## src/rtl/wb_regfile_scoreboard_pkg.sv

```systemverilog
// Shared constants, request payload and decode helper for the write-back register file and scoreboard.
package wb_regfile_scoreboard_pkg;

  localparam int unsigned REG_NO_WIDTH       = 4;
  localparam int unsigned NUM_REGS           = 16;
  localparam int unsigned DATA_BIT_WIDTH_DEF = 32;
  localparam int unsigned PEND_CNT_WIDTH_DEF = 2;

  typedef logic [REG_NO_WIDTH-1:0] regNo_t;

  // A qualified request against one architectural register (issue or retire).
  typedef struct packed {
    logic   valid;
    regNo_t regNo;
  } regReq_t;

  function automatic logic [NUM_REGS-1:0] regOneHot(input regReq_t req);
    logic [NUM_REGS-1:0] oneHot;
    oneHot = '0;
    if (req.valid) oneHot[req.regNo] = 1'b1;
    return oneHot;
  endfunction

endpackage

```

## src/rtl/wb_scoreboard.sv

```systemverilog
// Per-register pending-write counters, RAW/saturation stall and drain indicator.
// Optional same-cycle retire release under WB_BYPASS_EN.
module wb_scoreboard
  import wb_regfile_scoreboard_pkg::*;
#(
  parameter int unsigned PEND_CNT_WIDTH = PEND_CNT_WIDTH_DEF
) (
  input  logic                    clk,
  input  logic                    reset,
  input  logic                    wrReg,
  input  logic [REG_NO_WIDTH-1:0] regWriteNo,
  input  logic [REG_NO_WIDTH-1:0] rdRegNo1,
  input  logic [REG_NO_WIDTH-1:0] rdRegNo2,
  input  logic                    rdUse1,
  input  logic                    rdUse2,
  input  logic                    issueValid,
  input  logic                    issueWrReg,
  input  logic [REG_NO_WIDTH-1:0] issueRegNo,
  output logic                    stall,
  output logic                    pendingAny
);

  localparam logic [PEND_CNT_WIDTH-1:0] CNT_MAX = '1;
  localparam logic [PEND_CNT_WIDTH-1:0] CNT_ONE = PEND_CNT_WIDTH'(1);

  logic [PEND_CNT_WIDTH-1:0] cnt     [NUM_REGS];
  logic [PEND_CNT_WIDTH-1:0] cntNext [NUM_REGS];

  logic          retireHit1;
  logic          retireHit2;
  logic          busy1;
  logic          busy2;
  logic          destFull;
  logic          inc;
  regReq_t       issueReq;
  regReq_t       retireReq;
  logic [NUM_REGS-1:0] incVec;
  logic [NUM_REGS-1:0] decVec;

`ifdef WB_BYPASS_EN
  // The last outstanding write retiring this cycle already satisfies the reader.
  assign retireHit1 = wrReg && (regWriteNo == rdRegNo1) && (cnt[rdRegNo1] == CNT_ONE);
  assign retireHit2 = wrReg && (regWriteNo == rdRegNo2) && (cnt[rdRegNo2] == CNT_ONE);
`else
  assign retireHit1 = 1'b0;
  assign retireHit2 = 1'b0;
`endif

  assign busy1    = rdUse1 && (cnt[rdRegNo1] != '0) && !retireHit1;
  assign busy2    = rdUse2 && (cnt[rdRegNo2] != '0) && !retireHit2;
  assign destFull = issueWrReg && (cnt[issueRegNo] == CNT_MAX);
  assign stall    = issueValid && (busy1 || busy2 || destFull);
  assign inc      = issueValid && !stall && issueWrReg;

  assign issueReq  = '{valid: inc,   regNo: issueRegNo};
  assign retireReq = '{valid: wrReg, regNo: regWriteNo};
  assign incVec    = regOneHot(issueReq);
  assign decVec    = regOneHot(retireReq);

  // Inc and dec on the same register cancel; dec at zero is dropped.
  always_comb begin
    for (int r = 0; r < NUM_REGS; r++) begin
      cntNext[r] = cnt[r];
      if (incVec[r] && !decVec[r]) begin
        cntNext[r] = cnt[r] + CNT_ONE;
      end else if (decVec[r] && !incVec[r] && (cnt[r] != '0)) begin
        cntNext[r] = cnt[r] - CNT_ONE;
      end
    end
  end

  always_ff @(posedge clk or posedge reset) begin
    if (reset) begin
      for (int r = 0; r < NUM_REGS; r++) cnt[r] <= '0;
    end else begin
      for (int r = 0; r < NUM_REGS; r++) cnt[r] <= cntNext[r];
    end
  end

  always_comb begin
    pendingAny = 1'b0;
    for (int r = 0; r < NUM_REGS; r++) begin
      if (cnt[r] != '0) pendingAny = 1'b1;
    end
  end

endmodule

```

## src/rtl/wb_regfile_scoreboard.sv

```systemverilog
// Write-back register file (16 x DATA_BIT_WIDTH, two read ports) with pending-write scoreboard.
// Define WB_BYPASS_EN to forward same-cycle write-back data to the read ports.
module wb_regfile_scoreboard
  import wb_regfile_scoreboard_pkg::*;
#(
  parameter int unsigned              DATA_BIT_WIDTH  = DATA_BIT_WIDTH_DEF,
  parameter logic [DATA_BIT_WIDTH-1:0] REG_RESET_VALUE = '0,
  parameter int unsigned              PEND_CNT_WIDTH  = PEND_CNT_WIDTH_DEF
) (
  input  logic                      clk,
  input  logic                      reset,
  input  logic [DATA_BIT_WIDTH-1:0] wrRegData,
  input  logic [REG_NO_WIDTH-1:0]   regWriteNo,
  input  logic                      wrReg,
  input  logic [REG_NO_WIDTH-1:0]   rdRegNo1,
  input  logic [REG_NO_WIDTH-1:0]   rdRegNo2,
  input  logic                      rdUse1,
  input  logic                      rdUse2,
  output logic [DATA_BIT_WIDTH-1:0] rdData1,
  output logic [DATA_BIT_WIDTH-1:0] rdData2,
  input  logic                      issueValid,
  input  logic                      issueWrReg,
  input  logic [REG_NO_WIDTH-1:0]   issueRegNo,
  output logic                      stall,
  output logic                      pendingAny
);

  logic [DATA_BIT_WIDTH-1:0] regs [NUM_REGS];

  // Architectural array; every entry writable, including r0.
  always_ff @(posedge clk or posedge reset) begin
    if (reset) begin
      for (int r = 0; r < NUM_REGS; r++) regs[r] <= REG_RESET_VALUE;
    end else if (wrReg) begin
      regs[regWriteNo] <= wrRegData;
    end
  end

`ifdef WB_BYPASS_EN
  assign rdData1 = (wrReg && (regWriteNo == rdRegNo1)) ? wrRegData : regs[rdRegNo1];
  assign rdData2 = (wrReg && (regWriteNo == rdRegNo2)) ? wrRegData : regs[rdRegNo2];
`else
  assign rdData1 = regs[rdRegNo1];
  assign rdData2 = regs[rdRegNo2];
`endif

  wb_scoreboard #(
    .PEND_CNT_WIDTH(PEND_CNT_WIDTH)
  ) uScoreboard (
    .clk       (clk),
    .reset     (reset),
    .wrReg     (wrReg),
    .regWriteNo(regWriteNo),
    .rdRegNo1  (rdRegNo1),
    .rdRegNo2  (rdRegNo2),
    .rdUse1    (rdUse1),
    .rdUse2    (rdUse2),
    .issueValid(issueValid),
    .issueWrReg(issueWrReg),
    .issueRegNo(issueRegNo),
    .stall     (stall),
    .pendingAny(pendingAny)
  );

endmodule

```

## config.mk

```make
export PLATFORM = ihp-sg13g2
export DESIGN_NAME = wb_regfile_scoreboard
export DESIGN_NICKNAME = d
export VERILOG_FILES = /design/src/rtl/wb_regfile_scoreboard_pkg.sv /design/src/rtl/wb_scoreboard.sv /design/src/rtl/wb_regfile_scoreboard.sv
export SDC_FILE = /design/constraint.sdc
export NUM_CORES = 1
export LEC_CHECK = 0
export BUFFER_PORTS_ARGS = -buffer_cell sg13g2_buf_4
export CORE_MARGIN = 20
export CORE_UTILIZATION = 45
export CTS_CLUSTER_SIZE = 4
export DETAILED_ROUTE_END_ITERATION = 10
export PLACE_DENSITY = 0.65
export SYNTH_ARGS = -nofsm -noshare
export SYNTH_HDL_FRONTEND = slang
export SYNTH_SLANG_ARGS = --single-unit
```

## constraint.sdc

```tcl
create_clock -name clk -period 11.8 [get_ports clk]
set_input_delay 0.59 -clock clk [delete_from_list [all_inputs] [get_ports clk]]
set_output_delay 0.59 -clock clk [all_outputs]
set_load 0.05 [all_outputs]
```

# After elaboration in Yosys (flattened, before gate mapping)
# Index checks and enable logic that the tools add are counted.
[op_classes]
muxes = 72
addsub = 32
bitwise_logic = 4
order_cmp = 9
reduce_logical = 126
n_eq_ne = 1
[ops]
columns = ["operator", "n"]
rows = [
  ["$bwmux 512", 1],
  ["$bmux 32 s4", 2],
  ["$mux 32", 5],
  ["$demux 32 s4", 1],
  ["$mux 2", 38],
  ["$reduce_bool 2->1", 34],
  ["$logic_and 1x1->1", 57],
  ["$logic_not 1->1", 33],
  ["$add 2x1->2 const B", 16],
  ["$mux 16", 2],
  ["$sub 2x1->2 const B", 16],
  ["$bmux 2 s4", 3],
  ["$ge 5x5->1 const B", 4],
  ["$not 4->5", 4],
  ["$mux 1", 18],
  ["$lt 4x5->1 const B", 2],
  ["$demux 1 s4", 2],
  ["$ge 4x1->1 const B", 2],
  ["$lt 5x1->1 const B", 1],
  ["$eq 2x2->1 const B", 1],
  ["$logic_or 1x1->1", 2],
]
[word_totals]
output_inout_bits = 66
in_bits = 55
wordCells = 276
reg_bits = 544

# Longest topological paths before layout
# Gate-level depths: netlist (run 1).
[logic_depth]
ltp_word = 18
ltp_mapped = 11
ltp_nobuf = 7

# Hierarchy
# From an unflattened synthesis (run 1), not the netlist that was laid out.
[unflattened]
hier_cells = 2121
area_unflattened_um2 = 55645.9
[modules_own_cells]
columns = ["module", "seq_area_each_um2", "cells_per_inst", "instances", "area_per_inst_um2"]
rows = [
  ["wb_regfile_scoreboard", 25082.3, 1731, 1, 50225.0],
  ["wb_scoreboard", 1567.6, 390, 1, 5420.9],
]

# Worst setup path after synthesis (run 1)
# OpenSTA, ideal clock, no wires.
[synth_timing]
path_type = "input port to output port"
startpoint = "in rdRegNo1[1]"
endpoint = "out stall"
arrival_time_ns = 1.859
required_time_ns = 11.210
slack_ns = 9.351
path_stages = 9
path_buffers = 4
path_cell_list = "buf_2 > buf_8 > mux4_1 > nand2b_1 > a221oi_1 > buf_4 > buf_4 > nor3_1 > nor2b_1"
[synth_between]
elab_chain_len = 9
[synth_rtl]
columns = ["item", "line", "text"]
rows = [
  ["from (decl)", "wb_regfile_scoreboard.sv:15", "input logic [REG_NO_WIDTH-1:0] rdRegNo1,"],
  ["$not 4->5 (implied by the code)", "wb_scoreboard.sv:49", "assign busy1 = rdUse1 && (cnt[rdRegNo1] != '0) && !retireHit1;"],
  ["$bmux 2 s4", "wb_scoreboard.sv:49", ""],
  ["$mux 2 (implied by the code) (2 in series)", "wb_scoreboard.sv:49", ""],
  ["$reduce_bool 2->1", "wb_scoreboard.sv:49", ""],
  ["$logic_and 1x1->1", "wb_scoreboard.sv:49", ""],
  ["$logic_or 1x1->1 (2 in series)", "wb_scoreboard.sv:52", "assign stall = issueValid && (busy1 || busy2 || destFull);"],
  ["$logic_and 1x1->1", "wb_scoreboard.sv:52", ""],
  ["to (decl)", "wb_regfile_scoreboard.sv:24", "output logic stall,"],
]
# No other way between the ends. The select of a mux whose other input is x is not followed.

# Final worst setup path (run 1)
[layout_timing]
startpoint = "in rdRegNo1[2]"
endpoint = "out rdData1[15]"
[layout_between]
elab_chain_len = 4
[layout_rtl]
columns = ["item", "line", "text"]
rows = [
  ["$not 4->5 (implied by the code)", "wb_regfile_scoreboard.sv:43", "assign rdData1 = regs[rdRegNo1];"],
  ["$bmux 32 s4", "wb_regfile_scoreboard.sv:43", ""],
  ["$mux 32 (implied by the code) (2 in series)", "wb_regfile_scoreboard.sv:43", ""],
  ["to (decl)", "wb_regfile_scoreboard.sv:19", "output logic [DATA_BIT_WIDTH-1:0] rdData1,"],
]
# No other way between the ends. The select of a mux whose other input is x is not followed.

==> results.txt, run 1 <==
Least-Margin Pin Slew: 573.8 ps
Final nets: 2384
CP Cell Sequence: buf_4, buf_1, buf_1, buf_1, buf_1, buf_1, buf_1, mux4_1, mux4_1, buf_4
Clk buf depth: 4
Crit path required time: 11210 ps
Maximum vdd ir drop: 1.619 mV
Minimum setup slack among reg-to-reg paths: 9610 ps
Pins Over Slew Limit: 0
Synthesized cell area: 0.05438 mm²
Reg2Reg Capture Point: uScoreboard.cnt[4]
Yosys cell types: 33
Die area: 0.1503 mm²
Fin crit share: 0.3230
HPWL after detailed placement: 82240 µm
TritonCTS clock tree: built
Max Cap Viol: 0
WHS Path Cells: 1
Vias in the first global route: 20220
Violated checks: max-fanout violations
WS Path Type: in2out
Max-fanout violation count: 1
# rows: 91
Gp weighted congestion: 0.4868
Syn Nets: 2005
PortBufs: 120
Share of cells above drive strength 1: 0.1490
# clock sinks: 544
Initial antenna violation count: 0
Hold_sp: regs[209]
Area of the multi-input gates: 0.02497 mm²
CTS Buf Count: 185
Power per Cell Area: 114.9 mW/mm²
Iteration count of the initial detailed-routing pass: 5
H-tree depth: 5
Reg clk slew, reported paths: 20 ps
Post-Route WL: 114000 µm
Die width: 387.6 µm
Hold Vio Cnt, Final: 0
Starting Density: 0.4556
Worst path slowest cell: buf_1
Tmin final: 3811 ps
Finished Core Util: 0.5417
Die height: 387.6 µm
Largest net degree at the start of global routing: 17
Fmax: 0.2624 GHz
Hold Path End: regs[209]
GR Overflow Total: 0
Most used cell, CP: buf_1
Hold_buf cts: 0
Residual DRC: 0
Clk_skew: 17.72 ps
Root Buffer: buf_16
Reg2reg path depth: 9
Post-route insts no fill: 2335
Dpl cells: 2142
Ys Warns: 1
Via count: 18310
Register area share after synthesis: 0.4900
Drt via density: 7.843
# fillers: 5724
Setup Fix Bufs, Post-CTS: 0
Layout Area Growth over Synthesis: 18.91%
DRT iter0 DRCs: 906
Mean Syn Cell Area: 27.89 µm²
Setup TNS: 0 ps
Status: complete, but fails checks
CTS resizes: 0
GRT Total Usage: 0.09804
Flop and latch count out of synthesis: 544
Commonest non-fill, non-tap cell in the layout: dfrbpq_1
Leakage: 4069 nW
Core area: 0.1194 mm²
Most frequent cells in the layout: 544 x dfrbpq_1, 524 x mux2_1, 335 x mux4_1, 335 x buf_1, 193 x buf_16
RR Startpoint: uScoreboard.cnt[0]
Min-delay worst type: reg2reg
Max FO, Critical Path: 8
Startpoint Class: input pin
Register area: 0.02665 mm²
Clock latency on the worst-skew pair: 400 ps
Antenna-violating nets left: 0
CP endpoint kind: output port
Num ports: 121
Critical Path Max Stage Delay: 380 ps
Final setup fails: 0
Crit path DAT: 3220 ps
Ant diodes: 0
First-pass GRT wire length: 168100 µm
Tap cell count: 0
Rel. slew slack: 0.7711
WL per Instance: 48.81 µm
Mapped Cells: 1950
RSZ-0062 raised after global routing: no
==> synth_stat cells (all sizes together) <==
master	count	area share
a21o	1	0.00023
and2	21	0.0035
and3	1	0.00023
or3	3	0.00070
nand2	28	0.0037
nand3	2	0.00033
a22oi	6	0.0012
nor4	12	0.0048
inv	17	0.0022
buf	263	0.049
dfrbpq	544	0.49
nand3b	14	0.0033
a21oi	34	0.0058
nor3	7	0.0017
nor2	45	0.0071
xnor2	9	0.0024
a221oi	3	0.00080
o21ai	34	0.0057
or2	18	0.0030
and4	1	0.00027
nor2b	10	0.0017
nand4	5	0.0010
mux2	524	0.17
nand2b	13	0.0022
mux4	335	0.23
==> sequential cells by signal (all words and copies together), names as in the netlist <==
signal and count:
regs 512, uScoreboard.cnt 32
==> worst max path at each step <==
stage / endpoint / slack [ps] / startpoint / cells after the start
after detailed placement: rdData1[15] / 8020 / rdRegNo1[2] / 10
after global placement: rdData1[15] / 8070 / rdRegNo1[2] / 10
after global routing: rdData1[15] / 7850 / rdRegNo1[2] / 10
final: rdData1[15] / 7990 / rdRegNo1[2] / 10
after floorplan: regs[0] / 1870 / reset / 1
after CTS: rdData1[15] / 7990 / rdRegNo1[2] / 10
==> kinds of logic (layout without fill, tap and decap cells) <==
logic type,count (synthesis),after routing,share of synthesized area
multiplexers,859,859,0.4095
flip-flops,544,544,0.4900
buffers and inverters,280,665,0.05081
AND/OR/NAND/NOR,180,180,0.03353
AO/OA/AOI/OAI,78,78,0.01367
XOR/XNOR,9,9,0.002402
==> through the flow <==
stage / setup WS (ps) / instance area (µm²) / hold WS (ps) / power [W]
CTS: 7993 / 64670 / 319.8 / 0.007437
finish: 7989 / 64670 / 326.3 / 0.007430
global placement: 8069 / 55910 / 310.0 / 0.004222
floorplan: 1871 / 54380 / 302.5 / 0.004076
global route: 7848 / 64670 / 301.8 / 0.007621
detailed placement: 8016 / 55910 / 322.1 / 0.004250
==> power by group <==
| part | internal (W) | switching [W] |
|---|---|---|
| sequential | 0.00303 | 0.000228 |
| combinational | 0.000570 | 0.000406 |
| clock | 0.00237 | 0.000818 |
==> critical path, delay by kind of cell <==
kind	cells	cell delay (ps)
mux	2	490
buf+inv	8	2140
==> layout make-up <==
type                       count  share of cell area
timing repair buffer         455             0.06453
sequential                   544              0.4121
clock buffer                 193              0.1354
multi-input combinational   1126              0.3861
inverter                      17            0.001880
==> per-layer routing <==
metal,routed length (µm),vias to the layer above,track usage
Metal4,1839,4,0.001483
Metal3,52290,261,0.1636
Metal2,59800,9017,0.2336
Metal5,36,-,0
Metal1,-,9032,-
No activity file was read; power rests on OpenSTA's default activity.
==> run 2: changes to the inputs <==
Settings changed: PLACE_DENSITY 0.65 to 0.67.
Clock period 11.8 ns to 3.1 ns, I/O delays scaled along.
==> results.txt, run 2 (synthesized netlist as in run 1, its figures left out) <==
Status: complete, but fails checks
Violated checks: max-fanout violations
Largest net degree at the start of global routing: 17
Tap cell count: 0
Top flop regs: regs: 512 flops, uScoreboard.cnt: 32 flops
Antenna-violating nets left: 0
First-pass GRT wire length: 171100 µm
Starting Density: 0.4556
Post-Route WL: 116800 µm
WS Path Type: reg2out
Gp weighted congestion: 0.4822
WL per Instance: 49.08 µm
Max reg flops: 512
DRT iter0 DRCs: 946
Die height: 387.6 µm
Dpl cells: 2157
Power per Cell Area: 433.9 mW/mm²
Max FO, Critical Path: 8
Die width: 387.6 µm
Layout Area Growth over Synthesis: 20.20%
PortBufs: 120
GRT Total Usage: 0.1001
Clk buf depth: 4
CTS Buf Count: 185
# rows: 91
Crit path DAT: 2250 ps
Maximum vdd ir drop: 6.702 mV
Metal4 Routed Length: 2154 µm
Pins Over Slew Limit: 0
Die area: 0.1503 mm²
Least-Margin Pin Slew: 838.7 ps
# clock sinks: 544
Final nets: 2429
Clock latency on the worst-skew pair: 400 ps
Final setup fails: 0
Share of cells above drive strength 1: 0.1588
Vias in the first global route: 20270
Largest Register: regs
Max-fanout violation count: 1
H-tree depth: 5
Hold Vio Cnt, Final: 0
Setup TNS: 0 ps
Register area: 0.02665 mm²
CP endpoint kind: output port
Clk_skew: 7.617 ps
Core area: 0.1194 mm²
Ant diodes: 0
Post-route insts no fill: 2380
Fmax: 0.4161 GHz
Rel. slew slack: 0.6655
Root Buffer: buf_16
Tmin final: 2403 ps
Num ports: 121
Area of the multi-input gates: 0.02497 mm²
Most frequent cells in the layout: 544 x dfrbpq_1, 524 x mux2_1, 335 x mux4_1
WL Metal2: 61990 µm
Fin crit share: 0.7753
Drt via density: 7.773
Min-delay worst type: in2reg
Leakage: 4032 nW
Max Cap Viol: 0
GR Overflow Total: 0
# fillers: 5719
Commonest non-fill, non-tap cell in the layout: dfrbpq_1
RSZ-0062 raised after global routing: no
Iteration count of the initial detailed-routing pass: 4
Startpoint Class: register
Crit path required time: 2940 ps
HPWL after detailed placement: 83850 µm
Residual DRC: 0
TritonCTS clock tree: built
Reg clk slew, reported paths: 20 ps
Initial antenna violation count: 0
Routed wl Metal3: 52630 µm
Via count: 18500
-- run 2: changes by cell type in the layout (fill, tap and decap cells not counted) --
cell / before / now
inv_1: 16 / 15
buf_4: 120 / 125
buf_1: 335 / 321
dlygate4sd3_1: 0 / 30
buf_8: 0 / 1
inv_4: 0 / 1
buf_2: 0 / 23
-- run 2: cell type report --
type | instances | share of cell area
Sequential cell | 544 | 0.4077
Timing Repair Buffer | 500 | 0.07444
Clock buffer | 193 | 0.1339
Multi-Input combinational cell | 1126 | 0.3820
Inverter | 17 | 0.001943
-- run 2: where the power goes --
group          switching (W)  internal [W]
combinational        0.00158       0.00220
clock                0.00314       0.00902
sequential          0.000873        0.0115
-- run 2: worst paths after layout --
| path | start | cells after the start | slack [ps] | to |
|---|---|---|---|---|
| max | uScoreboard.cnt[16] | 8 | 700 | stall |
| min | wrRegData[25] | 3 | 120 | regs[345] |
| max reg2reg | uScoreboard.cnt[16] | 8 | 1050 | uScoreboard.cnt[12] |
| min reg2reg | regs[91] | 1 | 330 | regs[91] |
| max in group asynchronous | reset | 8 | 1600 | regs[50] |
| min in group asynchronous | reset | 3 | 410 | regs[127] |
-- run 2: critical path: stages (launching register included) --
cell and delay, ps:
dfrbpq_1 280, nor2_2 110, mux4_1 190, nand2b_1 90
a221oi_1 540, buf_1 330, nor3_1 100, nor2b_1 80
buf_4 140
-- run 2: through the flow --
| step | worst slack (ps) | power (W) | utilization | hold slack (ps) | cell area [µm²] |
|---|---|---|---|---|---|
| 3_5_place_dp | 898.9 | 0.01620 | 0.4701 | 319.1 | 56120 |
| 6_report | 696.7 | 0.02836 | 0.5476 | 122.9 | 65370 |
| 5_1_grt | 476.6 | 0.02907 | 0.5476 | 55.42 | 65370 |
| 3_3_place_gp | 917.9 | 0.01608 | 0.4701 | 313.1 | 56120 |
| 2_1_floorplan | 407.0 | 0.01522 | - | 302.5 | 54390 |
| 4_1_cts | 666.6 | 0.02838 | 0.5476 | 58.49 | 65370 |
-- run 2: repair_timing --
action,CTS,global route
hold buffers,30,0
setup buffers,0,0
gates resized for setup,0,0
endpoints found under the hold margin,60,0
-- run 2: metal layers --
| layer | share of wire | GRT usage | vias to the layer above |
|---|---|---|---|
| Metal1 | - | - | 9109 |
| Metal2 | 0.53 | 0.2437 | 9111 |
| Metal3 | 0.45 | 0.1628 | 277 |
| Metal4 | 0.018 | 0.001762 | 2 |
| Metal5 | 0.00028 | 0 | - |
==> run 3: changes to the inputs <==
Settings changed: ABC_AREA from default to 1.
Clock period 3.1 ns to 2.2 ns, I/O delays scaled along.
==> results.txt, run 3 <==
Status: complete, but fails checks
Violated checks: max-fanout violations
Ys Warns: 1
Yosys cell types: 25
Primary FF master, synth: dfrbpq_1
RSZ-0062 raised after global routing: no
Final setup fails: 0
Reg clk slew, reported paths: 20 ps
Max FO, Critical Path: 8
Internal power: 0.03079 W
Flop and latch count out of synthesis: 544
Minimum setup slack among reg-to-reg paths: 310 ps
Hold_buf cts: 27
WS Path Type: in2out
PortBufs: 120
Rel. slew slack: 0.6716
Clk buf depth: 4
Initial antenna violation count: 5
Net Sw Power: 0.008683 W
Maximum vdd ir drop: 15.23 mV
GR Overflow Total: 0
Final nets: 5050
Tmin final: 2045 ps
Clk_skew: 7.518 ps
Reg power frac: 0.438
TritonCTS clock tree: built
Combinational share of power: 0.126
Gp weighted congestion: 0.4900
WL per Instance: 31.53 µm
Post-Route WL: 157700 µm
GRT Total Usage: 0.1256
Leakage: 4042 nW
Register area share after synthesis: 0.4578
Crit path required time: 2090 ps
Global-route Metal3 utilization: 0.2120
Antenna-violating nets left: 0
Top cells by area, synth: dfrbpq_1 46%, o21ai_1 11%, nand2_1 10%
Area leader, netlist: dfrbpq_1
Mapped Cells: 4384
Core area: 0.1276 mm²
Startpoint Class: input pin
CTS resizes: 0
Clock latency on the worst-skew pair: 410 ps
Tap cell count: 0
Root Buffer: buf_16
Post-Layout Inst Area: 0.07112 mm²
Starting Density: 0.4563
Setup Fix Bufs, Post-CTS: 0
CP endpoint kind: output port
Dpl cell area: 0.06186 mm²
Max reg flops: 512
Clock network power share: 0.435
Least-Margin Pin Slew: 823.4 ps
Mean Syn Cell Area: 13.28 µm²
Pre-CTS setup slack: 176.5 ps
Max Cap Viol: 0
Iteration count of the initial detailed-routing pass: 5
Switching Share: 0.2200
Commonest non-fill, non-tap cell in the layout: nand2_1
Fin crit share: 0.9294
Residual DRC: 0
Via count: 33390
Most frequent cells in the layout: 804 x nand2_1, 714 x o21ai_1, 590 x a21oi_1
First-pass GRT wire length: 234900 µm
Layout Area Growth over Synthesis: 22.18%
HPWL after detailed placement: 117700 µm
Pins Over Slew Limit: 0
Top flop regs: regs: 512 flops, uScoreboard.cnt: 32 flops
Hold Vio Cnt, Final: 0
Finished Core Util: 0.5575
Die height: 399.7 µm
Share of cells above drive strength 1: 0.09618
Synth top cells by count: 804 x nand2_1, 714 x o21ai_1, 590 x a21oi_1
H-tree depth: 5
Yosys top cell area share: 0.4578
Max-fanout violation count: 1
GRT Max-Usage Layer: Metal2
CTS Buf Count: 185
Post-route insts no fill: 5001
Setup ws final: 155.3 ps
Min-delay worst type: in2reg
Synthesized cell area: 0.05821 mm²
# rows: 94
Dpl cells: 4777
Largest Register: regs
Largest net degree at the start of global routing: 17
Die width: 399.7 µm
Vias in the first global route: 31980
Num ports: 121
Die area: 0.1597 mm²
# fillers: 7032
# clock sinks: 544
Drt via density: 6.676
Syn Nets: 4439
Metal2 GRT Util: 0.2932
Ant diodes: 0
Setup TNS: 0 ps
Fmax: 0.4891 GHz
GR Layer Usage Metal4: 0.005177
Crit path DAT: 1930 ps
Count leader, synth: nand2_1
Power per Cell Area: 555.0 mW/mm²
DRT iter0 DRCs: 2443
run 3: cell types whose count changed in the layout (fill, tap and decap cells not counted), moves of 18 or more:
cell	previous run	this run
and2_1	21	42
nand2_1	28	804
or2_1	18	0
nand2_2	0	49
a21oi_1	33	590
inv_1	15	369
nor2_1	28	290
buf_2	23	55
nand3_1	2	467
mux2_1	524	0
buf_1	321	585
o21ai_1	34	714
mux4_1	335	0
run 3: worst max-delay path, stage by stage:
cell and delay, ps:
buf_4 90, buf_1 200, buf_1 180, buf_1 240
buf_1 240, a21oi_1 70, o21ai_1 50, nand3_1 90
and2_1 90, a22oi_1 300, buf_4 250
run 3: path summary, 6_finish.rpt:
| path | start | end | depth (start not counted) |
|---|---|---|---|
| setup / recovery | rdRegNo1[0] | rdData1[9] | 11 |
| hold / removal | wrRegData[1] | regs[97] | 3 |
| setup reg to reg | uScoreboard.cnt[20] | uScoreboard.cnt[24] | 15 |
| hold reg to reg | uScoreboard.cnt[11] | uScoreboard.cnt[11] | 2 |
| max in group asynchronous | reset | regs[176] | 7 |
| min in group asynchronous | reset | regs[5] | 3 |
run 3: power groups by stage:
| stage | combinational, W | sequential, W | clock (W) |
|---|---|---|---|
| 2_1_floorplan | 0.00358 | 0.0170 | 0 |
| 3_3_place_gp | 0.00472 | 0.0173 | 0 |
| 3_5_place_dp | 0.00483 | 0.0173 | 0 |
| 4_1_cts | 0.00491 | 0.0173 | 0.0172 |
| 5_1_grt | 0.00553 | 0.0175 | 0.0177 |
| 6_report | 0.00498 | 0.0173 | 0.0172 |
run 3: metal layers:
| metal | vias up | share of wire | wire (µm) |
|---|---|---|---|
| Metal5 | - | 0.0013 | 212 |
| Metal4 | 29 | 0.059 | 9304 |
| Metal1 | 16200 | - | - |
| Metal2 | 15730 | 0.47 | 74540 |
| Metal3 | 1432 | 0.47 | 73610 |
run 3: cells by family after synthesis:
kind of cell | count (synthesis) | synth area share
AND/OR/NAND/NOR | 1734 | 0.2398
flip-flops | 544 | 0.4578
AO/OA/AOI/OAI | 1325 | 0.2071
buffers and inverters | 781 | 0.09519
run 3: cell type report:
cell class	instances	area, µm²	share of cell area
Sequential cell	544	26650	0.3747
Multi-Input combinational cell	3059	26020	0.3658
Clock buffer	193	8754	0.1231
Timing Repair Buffer	820	7559	0.1063
Inverter	385	2139	0.03008
run 3: through the flow:
step                      total power, W  hold WS [ps]
after floorplan                  0.02056         265.5
after global placement           0.02204         277.6
after detailed placement         0.02216         281.0
after CTS                        0.03936         3.754
after global routing             0.04066         15.07
final                            0.03947         57.46
